<file path="config.mk">
export PLATFORM = asap7
export DESIGN_NAME = fetch_unit
export DESIGN_NICKNAME = d
export VERILOG_FILES = /design/src/rtl/fetch_unit_pkg.sv /design/src/rtl/fetch_pc.sv /design/src/rtl/fetch_unit.sv
export SDC_FILE = /design/constraint.sdc
export NUM_CORES = 1
export LEC_CHECK = 0
export BUFFER_PORTS_ARGS = -buffer_cell BUFx2_ASAP7_75t_R
export CAP_MARGIN = 25
export CORE_UTILIZATION = 45
export CORNER = TC
export DETAILED_ROUTE_END_ITERATION = 16
export HOLD_SLACK_MARGIN = 10.0
export PLACE_DENSITY_LB_ADDON = 0.1
export SLEW_MARGIN = 10
export SYNTH_ARGS = -nofsm -noshare
export SYNTH_HDL_FRONTEND = slang
export SYNTH_SLANG_ARGS = --single-unit
</file>
<file path="constraint.sdc">
# times in ps, capacitances in fF
create_clock -name I_clk -period 370 [get_ports I_clk]
set_input_delay 74 -clock I_clk [delete_from_list [all_inputs] [get_ports I_clk]]
set_output_delay 74 -clock I_clk [all_outputs]
set_load 2 [all_outputs]
</file>
<file path="src/rtl/fetch_unit_pkg.sv">
// Shared definitions for the instruction fetch stage: FSM state encodings
// and the default program counter value after reset.
package fetch_unit_pkg;

  typedef enum logic [1:0] {
    FETCH_IDLE    = 2'd0,
    FETCH_FETCH   = 2'd1,
    FETCH_DELIVER = 2'd2,
    FETCH_DRAIN   = 2'd3
  } fetch_state_e;

  localparam int unsigned DEFAULT_RESET_PC = 0;

endpackage

</file>
<file path="src/rtl/fetch_pc.sv">
// Program counter register: branch load takes priority over increment;
// the increment wraps modulo 2^ADDR_W.
module fetch_pc
  import fetch_unit_pkg::*;
#(
  parameter int unsigned ADDR_W   = 8,
  parameter int unsigned RESET_PC = DEFAULT_RESET_PC
) (
  input  logic              I_clk,
  input  logic              I_rst_n,
  input  logic              I_load,
  input  logic [ADDR_W-1:0] I_load_val,
  input  logic              I_inc,
  output logic [ADDR_W-1:0] O_pc,
  output logic [ADDR_W-1:0] O_pc_next
);

  always_comb begin
    O_pc_next = O_pc;
    if (I_load)
      O_pc_next = I_load_val;
    else if (I_inc)
      O_pc_next = O_pc + ADDR_W'(1);
  end

  // NOTE: sequential state uses non-blocking assignments so every register
  // samples pre-edge values regardless of process evaluation order.
  always_ff @(posedge I_clk or negedge I_rst_n) begin
    if (!I_rst_n)
      O_pc <= ADDR_W'(RESET_PC);
    else
      O_pc <= O_pc_next;
  end

endmodule

</file>
<file path="src/rtl/fetch_unit.sv">
// Instruction fetch stage: PC, req/ack memory read port, valid/stall handoff
// to the decoder and branch redirect. Define FETCH_TIMEOUT_EN for the ack watchdog.
module fetch_unit
  import fetch_unit_pkg::*;
#(
  parameter int unsigned ADDR_W         = 8,
  parameter int unsigned INSTR_W        = 16,
  parameter int unsigned RESET_PC       = DEFAULT_RESET_PC,
  parameter int unsigned TIMEOUT_CYCLES = 15
) (
  input  logic               I_clk,
  input  logic               I_rst_n,
  input  logic               I_enable,
  input  logic               I_stall,
  input  logic               I_branch,
  input  logic [ADDR_W-1:0]  I_branch_target,
  output logic [ADDR_W-1:0]  O_mem_addr,
  output logic               O_mem_req,
  input  logic               I_mem_ack,
  input  logic [INSTR_W-1:0] I_mem_data,
  output logic [INSTR_W-1:0] O_instruction,
  output logic               O_valid,
  output logic [ADDR_W-1:0]  O_pc,
  output logic               O_fault
);

  fetch_state_e      state_q, state_d;
  logic [ADDR_W-1:0] pc_q, pc_next;
  logic              pc_inc;
  logic              capture;
  logic              timeout;
  logic              fault;

  fetch_pc #(
    .ADDR_W   (ADDR_W),
    .RESET_PC (RESET_PC)
  ) u_pc (
    .I_clk      (I_clk),
    .I_rst_n    (I_rst_n),
    .I_load     (I_branch),
    .I_load_val (I_branch_target),
    .I_inc      (pc_inc),
    .O_pc       (pc_q),
    .O_pc_next  (pc_next)
  );

`ifdef FETCH_TIMEOUT_EN
  localparam int unsigned TO_W = $clog2(TIMEOUT_CYCLES + 1);

  logic [TO_W-1:0] to_cnt_q, to_cnt_d;
  logic            fault_q;

  // Counts consecutive ack-less cycles spent waiting on memory (FETCH or DRAIN).
  always_comb begin
    to_cnt_d = '0;
    if ((state_q == FETCH_FETCH || state_q == FETCH_DRAIN) && !I_mem_ack)
      to_cnt_d = to_cnt_q + TO_W'(1);
  end

  assign timeout = (to_cnt_d == TO_W'(TIMEOUT_CYCLES));
  assign fault   = fault_q;

  always_ff @(posedge I_clk or negedge I_rst_n) begin
    if (!I_rst_n) begin
      to_cnt_q <= '0;
      fault_q  <= 1'b0;
    end else begin
      to_cnt_q <= to_cnt_d;
      fault_q  <= fault_q | timeout;
    end
  end
`else
  assign timeout = 1'b0;
  assign fault   = 1'b0;
`endif

  assign O_fault = fault;

  // NOTE: every signal driven here gets a default first, so no path through
  // the case statement can leave a value unassigned and infer a latch.
  always_comb begin
    state_d = state_q;
    pc_inc  = 1'b0;
    capture = 1'b0;
    unique case (state_q)
      FETCH_IDLE: begin
        if (I_enable && !fault)
          state_d = FETCH_FETCH;
      end
      FETCH_FETCH: begin
        if (I_mem_ack) begin
          if (I_branch) begin
            state_d = FETCH_FETCH;
          end else begin
            state_d = FETCH_DELIVER;
            capture = 1'b1;
            pc_inc  = 1'b1;
          end
        end else if (I_branch) begin
          // A request is never withdrawn before its ack; drain it instead.
          state_d = FETCH_DRAIN;
        end
      end
      FETCH_DELIVER: begin
        if (I_branch || !I_stall)
          state_d = I_enable ? FETCH_FETCH : FETCH_IDLE;
      end
      FETCH_DRAIN: begin
        if (I_mem_ack)
          state_d = I_enable ? FETCH_FETCH : FETCH_IDLE;
      end
      default: state_d = FETCH_IDLE;
    endcase
    if (timeout)
      state_d = FETCH_IDLE;
  end

  // The read address has its own register so it stays stable through DRAIN
  // while the PC already holds the branch target.
  always_ff @(posedge I_clk or negedge I_rst_n) begin
    if (!I_rst_n) begin
      state_q       <= FETCH_IDLE;
      O_mem_req     <= 1'b0;
      O_mem_addr    <= ADDR_W'(RESET_PC);
      O_valid       <= 1'b0;
      O_instruction <= '0;
      O_pc          <= ADDR_W'(RESET_PC);
    end else begin
      state_q   <= state_d;
      O_mem_req <= (state_d == FETCH_FETCH) || (state_d == FETCH_DRAIN);
      O_valid   <= (state_d == FETCH_DELIVER);
      if (state_d == FETCH_FETCH)
        O_mem_addr <= pc_next;
      if (capture) begin
        O_instruction <= I_mem_data;
        O_pc          <= pc_q;
      end
    end
  end

endmodule

</file>
== After elaboration in Yosys (flattened, before gate mapping) ==
Cells that the tools add are included.
Operators by class
  add/sub/neg operators: 1
  equal/unequal tests: 6
  multiplexer cells: 13
  reduce and logical (&&, ||, !) cells: 4
Operators by type and width (count)
  $mux 8: 2
  $mux 2: 6
  $add 8x1->8 const B: 1
  $eq 2x2->1 const B: 4
  $pmux 2 s4: 1
  $eq 2x1->1 const B: 2
  $mux 1: 4
  $logic_not 2->1: 1
  $logic_or 1x1->1: 2
  $logic_not 1->1: 1
Storage, ports and cells
  register bits: 44
  input bits: 30

== Longest topological paths before layout ==
Gate-level depths: netlist (run 1).
  depth in word-level cells: 6
  mapped depth: 7
  mapped depth without buffers: 5

== Cells and area by module ==
Synthesis (run 1) repeated with hierarchy kept, for this count alone.
Second synthesis, totals
  cells, all modules: 216
  area, all modules: 30.647 µm²
Modules (own cells, without submodules)
  fetch_unit: instances 1, cells each 165, area each 23.722 µm²
  fetch_pc: instances 1, cells each 51, area each 6.926 µm²

== Worst setup path before layout (run 1) ==
Ideal clock, no wire load.
  path type: flip-flop to flip-flop
  from: register state_q[1]
  to: register O_mem_addr[5]
  setup time: 28.5 ps
  data arrival time: 242.7 ps
  data required time: 341.5 ps
  path slack: 98.8 ps
  stages on the path, launching flop included: 7
  buffers on the path: 1
  cells stage by stage: DFFASRHQNx1 > INVx1 > OR4x2 > BUFx3 > OR4x1 > AO21x1 > AOI22x1
Between the ends
  longest elaborated chain between the ends: 4
RTL lines
  from (decl): line fetch_unit.sv:27  | fetch_state_e state_q, state_d;
  from (signal assigned): line fetch_unit.sv:129  | state_q <= state_d;
  $mux 2 or $eq 2x1->1 (tied branches): line fetch_unit.sv:99, fetch_unit.sv:85
  $mux 2 or $mux 1 (tied branches): line fetch_unit.sv:91, fetch_unit.sv:85
  $pmux 2 s4 or $mux 8 (tied branches): line fetch_unit.sv:85, fetch_pc.sv:22
  $eq 2x1->1 or $mux 8 (tied branches): line fetch_unit.sv:132, fetch_pc.sv:20
  to (signal assigned): line fetch_unit.sv:124  | O_mem_addr <= ADDR_W'(RESET_PC);
  to (signal assigned): line fetch_unit.sv:133  | O_mem_addr <= pc_next;
  to (decl): line fetch_unit.sv:17  | output logic [ADDR_W-1:0] O_mem_addr,
Parallel ways exist; a longest one is shown, timed or not.
A chain may end at the register's enable or synchronous reset.

== Worst setup path after layout (run 1) ==
  from: register state_q[1]
  to: register O_mem_addr[2]
Same word-level chain as after synthesis.

==> impl_metrics.yaml, run 1 <==
sta:
  slew_violations: 0
  layout_setup_ws_ps: 65.9
  whs_ps: 35.4
  timing_worst_slew_pin_value_ps: 202
  fin_tns_setup_ps: 0
  fin_crit_ps: 304
  max_freq_mhz: 3290
  hold_viol: 0
  post-route-period-util_pct: 82.2
  slew_headroom_pct: 36.8
  rsz0062_at_grt: "false"
  setup_viol: 0
  clock-skew-final_ps: 6.45
clock_tree:
  postCtsSetupRepairBufs: 0
  htreeDepth: 2
  post_cts_resized: 0
  clockBufferDepth: 2
  cts_sinks: 43
  cts-root-buf: "BUFx2"
  clkLatencyLatePin_ps: 55
  path_clk_slew_ps: 41
  cts_buffers: 5
  tritoncts: "done"
  hold_buffers: 0
detailed_routing:
  wl_per_cell_um: 1.58
  drt_first_pass_iters: 3
  drc: 0
  vias: 2214
  first_iter_violations: 41
  vias_per_cell: 5.86
  wl_um: 598
  final_antenna_net_count: 0
worst_setup_path:
  start_kind: "flip-flop"
  rr_endpoint: "O_mem_addr[2]"
  worstPathMaxFanout: 12
  cp_slowest_cell: "DFFASRHQNx1"
  crit_family: "compound AO/OA/AOI/OAI gates"
  crit_buf_inv: 1
  cp.arrival_ps: 343
  cpPeakStageDelay_ps: 84
  r2r_slack_ps: 66
  r2r_cells: 5
  worstSetupPathType: "flip-flop to flip-flop"
  rr_startpoint: "state_q[1]"
  required_ps: 409
  crit_chain: "INVx1, OR4x2, OA211x2, NAND2x2, OA21x2"
  cp-end-kind: "flip-flop"
pwr:
  p_per_area_nw_per_um2: 14800
  finalPower_w: 0.000580
  ir_worst_vdd_mv: 2.79
  power.static_leakage_nw: 24.9
placement:
  place.gp.congestion: 0.506
  hpwl_um: 455
  port-buffer-count: 63
  dpl_worst_slack_ps: 51.3
  dp.cells: 370
cells_and_area:
  fill_cells: 390
  diodes: 0
  final_layout_size_suffix_gt1_share_pct: 39.9
  fin_cells: 378
  syn_to_final_growth_pct: 26.9
  fin_nets: 347
grt:
  grtUsageTotal_pct: 7.13
  grt_max_degree: 44
  grt_pass1_vias: 2011
  grt_overflow: 0
  grt_pass1_wl_um: 976
min_path:
  holdPathEnd: "u_pc.O_pc[5]"
  worstHoldStart: "I_branch_target[5]"
  hold_path_class: "primary input to flip-flop"
  holdPathStages: 3
synth:
  syn-cell-area_sq_um: 30.9
  ys_seq_area_share_pct: 52.8
  yosysWarnings: 1
  synth.distinct_cells: 29
  syn_avg_cell_area_sq_um: 0.145
  synth_cells: 213
  synth-seq-cells: 43
run:
  drv_cap: 0
floorplanning:
  initial_core_util_pct: 46.4
  pin_count: 65
  fp-row-count: 30
  die_y_um: 10.3
  die-area_sq_um: 106
  design.core.area_sq_um: 66.5
  die_w_um: 10.3
outcome:
  outcome: "finished clean"
## synth_stat cells (all sizes together)
master     number  area share, %
INV            46            6.6
DFFASRHQN      43             53
AO21           27            7.7
AND2           20            5.7
OA21           17            5.6
NAND2          13            3.9
BUF            11            3.0
OR3             8            2.3
AO31            5            3.8
OR4             4            1.4
AND3            2           0.57
AND4            2           0.66
NOR2            2           0.57
OA211           2           0.76
XNOR2           2            1.0
AND5            1           0.94
AOI211          1           0.57
AOI22           1           0.47
OA22            1           0.47
OAI21           1           0.38
OR2             1           0.28
OR5             1           0.38
TIEHI           1           0.14
TIELO           1           0.14
## worst reg2reg max path, stage by stage (launching register included)
cell and delay, ps:
DFFASRHQNx1 84, INVx1 14, OR4x2 60, OA211x2 66
NAND2x2 33, OA21x2 30
## flip-flops by register name (all words and copies together), names as in the netlist
name and count:
O_pc 8, state_q 2, O_instruction 16, u_pc.O_pc 8, O_valid 1, O_mem_addr 8
## per-stage QoR
step                instance area (sq um)  util [%]
floorplan                            32.7         -
global placement                     38.4      57.8
detailed placement                   38.4      57.8
CTS                                  39.2      58.9
global route                         39.2      58.9
finish                               39.2      58.9
## where the power goes
| part | internal, W | total, W | switching [W] |
|---|---|---|---|
| logic | 0.000129 | 0.000265 | 0.000137 |
| registers | 0.000216 | 0.000241 | 0.0000253 |
| clock network | 0.0000291 | 0.0000738 | 0.0000447 |
## logic make-up after synthesis
| family | share of synthesized area [%] |
|---|---|
| AOI/OAI and AO/OA | 19.7 |
| xor gates and xnor gates | 1.04 |
| buffers and inverters | 9.59 |
| DFF | 52.8 |
| other | 0.283 |
| and+or+nand+nor | 16.6 |
## cell usage in the layout (no fill, tap or decap), types with 2 or more instances in the layout
| cell type | n |
|---|---|
| AND2x2 | 20 |
| AND3x1 | 2 |
| AND4x1 | 2 |
| AO21x1 | 27 |
| AO31x2 | 5 |
| BUFx2 | 69 |
| BUFx3 | 2 |
| DFFASRHQNx1 | 43 |
| INVx1 | 44 |
| INVx2 | 2 |
| NAND2x1 | 12 |
| NOR2x1 | 2 |
| OA211x2 | 2 |
| OA21x2 | 17 |
| OR3x1 | 8 |
| OR4x1 | 3 |
| TIEHIx1 | 43 |
| XNOR2x2 | 2 |
## worst max path at each step
| stage | depth (start not counted) | end | from | slack, ps |
|---|---|---|---|---|
| after floorplan | 6 | O_mem_addr[5] | state_q[1] | 99 |
| after global placement | 5 | O_mem_addr[4] | I_branch | 54 |
| after detailed placement | 5 | O_mem_addr[3] | I_branch | 51 |
| after CTS | 5 | O_mem_addr[3] | state_q[1] | 69 |
| after global routing | 5 | O_mem_addr[4] | state_q[1] | 58 |
| final | 5 | O_mem_addr[2] | state_q[1] | 66 |
## layout make-up
class                   count  area, sq um  share of cell area [%]
multi-input cells         111         11.5                    29.4
well taps                  60         1.75                    4.47
inverters                  46         2.04                    5.21
tie cells                  44         1.92                    4.91
flip-flops and latches     43         16.3                    41.6
clock inverters             1       0.0875                   0.223
repair buffers             66         4.91                    12.5
clock buffers               7        0.642                    1.64
## metal layers
layer	wire, um	GRT usage, %
M2	241	17.1
M3	266	12.5
M4	62	3.14
M5	27	2.65
M6	0	0
M7	0	0
(Power assumes the default switching activity.)
==> run 2: changes to the inputs <==
clock period = 260 ps   (was 370 ps; I/O delays follow)
==> impl_metrics.yaml, run 2 (synthesis gave the netlist of run 1 again) <==
cells_and_area:
  final_common_cell: "BUFx2"
  fin_cells: 396
  syn_to_final_growth_pct: 31.9
  fill_cells: 398
  final_layout_size_suffix_gt1_share_pct: 43.2
  top_register: "O_instruction"
  diodes: 0
  fin_nets: 367
  layout_common_cells: "70 x BUFx2, 44 x INVx1, 43 x DFFASRHQNx1, 43 x TIEHIx1, 27 x AO21x1"
  final_util_pct: 61.2
  fin_area_sq_um: 40.7
  largest_register_ff_count: 16
worst_setup_path:
  worstPathMaxFanout: 8
  required_ps: 297
  rr_endpoint: "O_mem_addr[2]"
  cp-end-kind: "flip-flop"
  r2r_cells: 5
  worstSetupPathType: "flip-flop to flip-flop"
  cp.arrival_ps: 297
  rr_startpoint: "state_q[0]"
  r2r_slack_ps: 0.6
  start_kind: "flip-flop"
placement:
  place.gp.congestion: 0.520
  hpwl_um: 465
  dp.cells: 385
  dpl_worst_slack_ps: 0.620
  place_area_sq_um: 39.8
  port-buffer-count: 63
outcome:
  outcome: "finished clean"
sta:
  fin_tns_setup_ps: 0
  max_freq_mhz: 3850
  fin_crit_ps: 259
  hold_viol: 0
  slew_violations: 0
  timing_worst_slew_pin_value_ps: 191
  setup_viol: 0
  rsz0062_at_grt: "true"
  clock-skew-final_ps: 5.03
  layout_setup_ws_ps: 0.557
  slew_headroom_pct: 40.4
  post-route-period-util_pct: 99.8
pwr:
  power.static_leakage_nw: 27.2
  p_per_area_nw_per_um2: 20400
  ir_worst_vdd_mv: 3.89
clock_tree:
  cts_sinks: 43
  path_clk_slew_ps: 35
  tritoncts: "done"
  cts_buffers: 5
  cts-root-buf: "BUFx2"
  htreeDepth: 2
  clkLatencyLatePin_ps: 53
  clockBufferDepth: 2
grt:
  grt_pass1_wl_um: 975
  grtUsageTotal_pct: 7.12
  grt_overflow: 0
  grt_pass1_vias: 2089
  grt_max_degree: 44
min_path:
  worstHoldStart: "I_branch"
  holdPathStages: 2
  holdPathEnd: "u_pc.O_pc[1]"
  hold_path_class: "primary input to flip-flop"
floorplanning:
  pin_count: 65
  die_y_um: 10.3
  fp-row-count: 30
  initial_core_util_pct: 46.4
  die_w_um: 10.3
  design.core.area_sq_um: 66.5
  die-area_sq_um: 106
detailed_routing:
  final_antenna_net_count: 0
  wl_m3_um: 263
  vias: 2179
  drc: 0
  vias_per_cell: 5.50
  first_iter_violations: 23
  drt_first_pass_iters: 3
  m2_length_um: 246
  routed-wl-m4_um: 49
  wl_per_cell_um: 1.50
  wl_um: 595
run:
  drv_cap: 0
## run 2: cell types whose count changed in the layout (fill, tap and decap cells not counted), sizes merged
cell  delta
BUF     +19
INV      -1
## run 2: worst max-delay path by stage
stage	startpoint	endpoint	slack, ps	cells after the start
after floorplan	state_q[1]	O_mem_addr[0]	-7	6
after global placement	I_mem_ack	O_mem_addr[5]	2	7
after detailed placement	I_branch	O_mem_addr[1]	0.6	7
after CTS	state_q[1]	O_mem_addr[4]	2	6
after global routing	state_q[1]	O_mem_addr[4]	-4	5
final	state_q[0]	O_mem_addr[2]	0.6	5
## run 2: through the flow
stage                     power, W  hold WS, ps
final                     0.000831         19.8
after global routing      0.000867         17.5
after CTS                 0.000829         12.1
after detailed placement  0.000752         59.0
after global placement    0.000750         60.1
after floorplan           0.000616         30.8
## run 2: layout make-up
cell class	count	area, sq um	share of cell area, %
tap	60	1.75	4.30
clock buffer	6	0.437	1.07
sequential	43	16.3	40.0
tie	44	1.92	4.73
multi-input combinational	111	11.5	28.3
timing repair buffer	86	6.74	16.5
inverter	46	2.04	5.01
## run 2: per-layer routing
metal / vias up / part of all wire [%] / global-route usage (%)
M2: 1149 / 41 / 16.6
M4: 42 / 8.2 / 2.69
M7: - / 0 / 0
M6: 0 / 0 / 0
M3: 114 / 44 / 12.7
M1: 874 / - / -
M5: 0 / 5.9 / 3.19
## run 2: worst max-delay path, cell delays in order (launching register included)
cell and delay [ps]:
DFFASRHQNx1 74, INVx2 17, OR4x1 46, OA211x2 51, NAND2x2 26, OA21x2 28
## run 2: repair_timing
item / 4_1_cts / 5_1_grt
endpoints found under the setup margin: 1 / 7
hold endpoints to repair: 0 / 1
hold buffers: 0 / 1
pin swaps: 2 / 8
gates resized for setup: 0 / 1
setup buffers: 0 / 4
## run 2: power breakdown
| group | switching [W] | internal, W | leakage [nW] |
|---|---|---|---|
| combinational | 0.000203 | 0.000209 | 19.2 |
| clock | 0.0000571 | 0.0000236 | 0.409 |
| sequential | 0.0000313 | 0.000307 | 7.61 |
==> run 3: changes to the inputs <==
CTS_CLUSTER_DIAMETER = 30   (was unset)
clock period = 315 ps   (was 260 ps; I/O delays follow)
==> impl_metrics.yaml, run 3 (synthesis gave the netlist of run 1 again) <==
min_path:
  worstHoldStart: "I_branch_target[5]"
  hold_path_class: "primary input to flip-flop"
pwr:
  pwr-share-comb_pct: 45.6
  power.static_leakage_nw: 25.6
  ir_worst_vdd_mv: 3.14
  p_clk_share_pct: 13.4
  internal-power_w: 0.000449
  p_switching_w: 0.000243
  pwr-share-seq_pct: 41.0
  p_per_area_nw_per_um2: 17500
  switching_share_pct: 35.1
floorplanning:
  pin_count: 65
  fp-row-count: 30
  die-area_sq_um: 106
  initial_core_util_pct: 46.4
  design.core.area_sq_um: 66.5
  die_w_um: 10.3
  die_y_um: 10.3
cells_and_area:
  final_layout_size_suffix_gt1_share_pct: 40.5
  largest_register_ff_count: 16
  fill_cells: 398
  fin_cells: 381
  area.sequential_sq_um: 16.3
  final_util_pct: 59.5
  fin_nets: 350
  diodes: 0
  multi_input_area_sq_um: 11.5
  layout_common_cells: "68 x BUFx2, 44 x INVx1, 43 x DFFASRHQNx1, 43 x TIEHIx1, 27 x AO21x1"
  top_register: "O_instruction"
  syn_to_final_growth_pct: 28.2
  final_common_cell: "BUFx2"
  fin_area_sq_um: 39.6
clock_tree:
  tritoncts: "done"
  post_cts_resized: 0
  clkLatencyLatePin_ps: 55
  htreeDepth: 2
  cts-root-buf: "BUFx2"
  hold_buffers: 0
  cts_sinks: 43
  postCtsSetupRepairBufs: 0
  clockBufferDepth: 2
  path_clk_slew_ps: 38
  cts_buffers: 5
sta:
  hold_viol: 0
  fin_crit_ps: 284
  slew_violations: 0
  clock-skew-final_ps: 5.22
  max_freq_mhz: 3520
  fin_tns_setup_ps: 0
  timing_worst_slew_pin_value_ps: 191
  setup_viol: 0
  post-route-period-util_pct: 90.3
  rsz0062_at_grt: "false"
  slew_headroom_pct: 40.4
placement:
  place_area_sq_um: 38.8
  dp.cells: 373
  port-buffer-count: 63
  place.gp.congestion: 0.491
  hpwl_um: 441
detailed_routing:
  drc: 0
  vias_per_cell: 5.80
  final_antenna_net_count: 0
  first_iter_violations: 24
  drt_first_pass_iters: 2
  vias: 2208
  wl_um: 595
  wl_per_cell_um: 1.56
worst_setup_path:
  start_kind: "flip-flop"
  rr_startpoint: "state_q[0]"
  cp-end-kind: "flip-flop"
  cp.arrival_ps: 323
  worstSetupPathType: "flip-flop to flip-flop"
  worstPathMaxFanout: 10
  required_ps: 354
  critPathLaunch: "state_q[0]"
grt:
  grt_overflow: 0
  grtUsageTotal_pct: 7.04
  grt_pass1_vias: 2065
  grt_max_degree: 44
  grt_pass1_wl_um: 960
outcome:
  outcome: "finished clean"
run:
  drv_cap: 0
==> run 3: cell types whose count changed in the layout (fill, tap and decap cells not counted) <==
cell and delta:
BUFx4f -1, BUFx10 +1, BUFx3 -15, BUFx8 +1, INVx3 +1, BUFx2 -2
==> run 3: per-layer routing <==
metal	track usage (%)	vias up	wire, um
M4	2.92	42	51
M2	15.2	1199	231
M5	3.39	0	38
M3	13.2	125	273
M1	-	842	-
M7	0	-	0
M6	0	0	0
==> run 3: final timing paths <==
check | to | slack [ps] | cells after the start
max reg2reg | O_mem_addr[7] | 31 | 5
max in group asynchronous | O_pc[3] | 237 | 1
min | u_pc.O_pc[5] | 22 | 3
min reg2reg | O_mem_addr[5] | 58 | 1
min in group asynchronous | u_pc.O_pc[2] | 36 | 1
max | O_mem_addr[7] | 31 | 5
==> run 3: stage by stage <==
step / worst slack (ps) / power, W / hold WS (ps)
after floorplan: 43.8 / 0.000508 / 41.8
after global placement: 30.3 / 0.000605 / 60.8
after detailed placement: 28.8 / 0.000608 / 58.8
after CTS: 33.3 / 0.000698 / 20.3
after global routing: 23.9 / 0.000720 / 19.5
final: 30.6 / 0.000692 / 22.5
==> run 3: power by group through the flow <==
stage / sequential [W] / combinational (W) / clock, W
floorplan: 0.000285 / 0.000223 / 0
global placement: 0.000289 / 0.000317 / 0
detailed placement: 0.000289 / 0.000319 / 0
CTS: 0.000284 / 0.000320 / 0.0000946
global route: 0.000287 / 0.000332 / 0.0000999
finish: 0.000284 / 0.000316 / 0.0000929
==> run 3: cell type report <==
| cell class | instances | area share [%] |
|---|---|---|
| clock buffer | 7 | 1.88 |
| inverter | 46 | 5.16 |
| multi-input combinational | 111 | 29.1 |
| sequential | 43 | 41.2 |
| tap | 60 | 4.42 |
| timing repair buffer | 69 | 13.2 |
| tie | 44 | 4.86 |
| clock inverter | 1 | 0.184 |
==> run 3: critical path, stage by stage, from the launching register on <==
cell         delay [ps]
DFFASRHQNx1          77
INVx2                20
OR4x1                49
OA211x2              57
NAND2x2              34
OA21x2               29
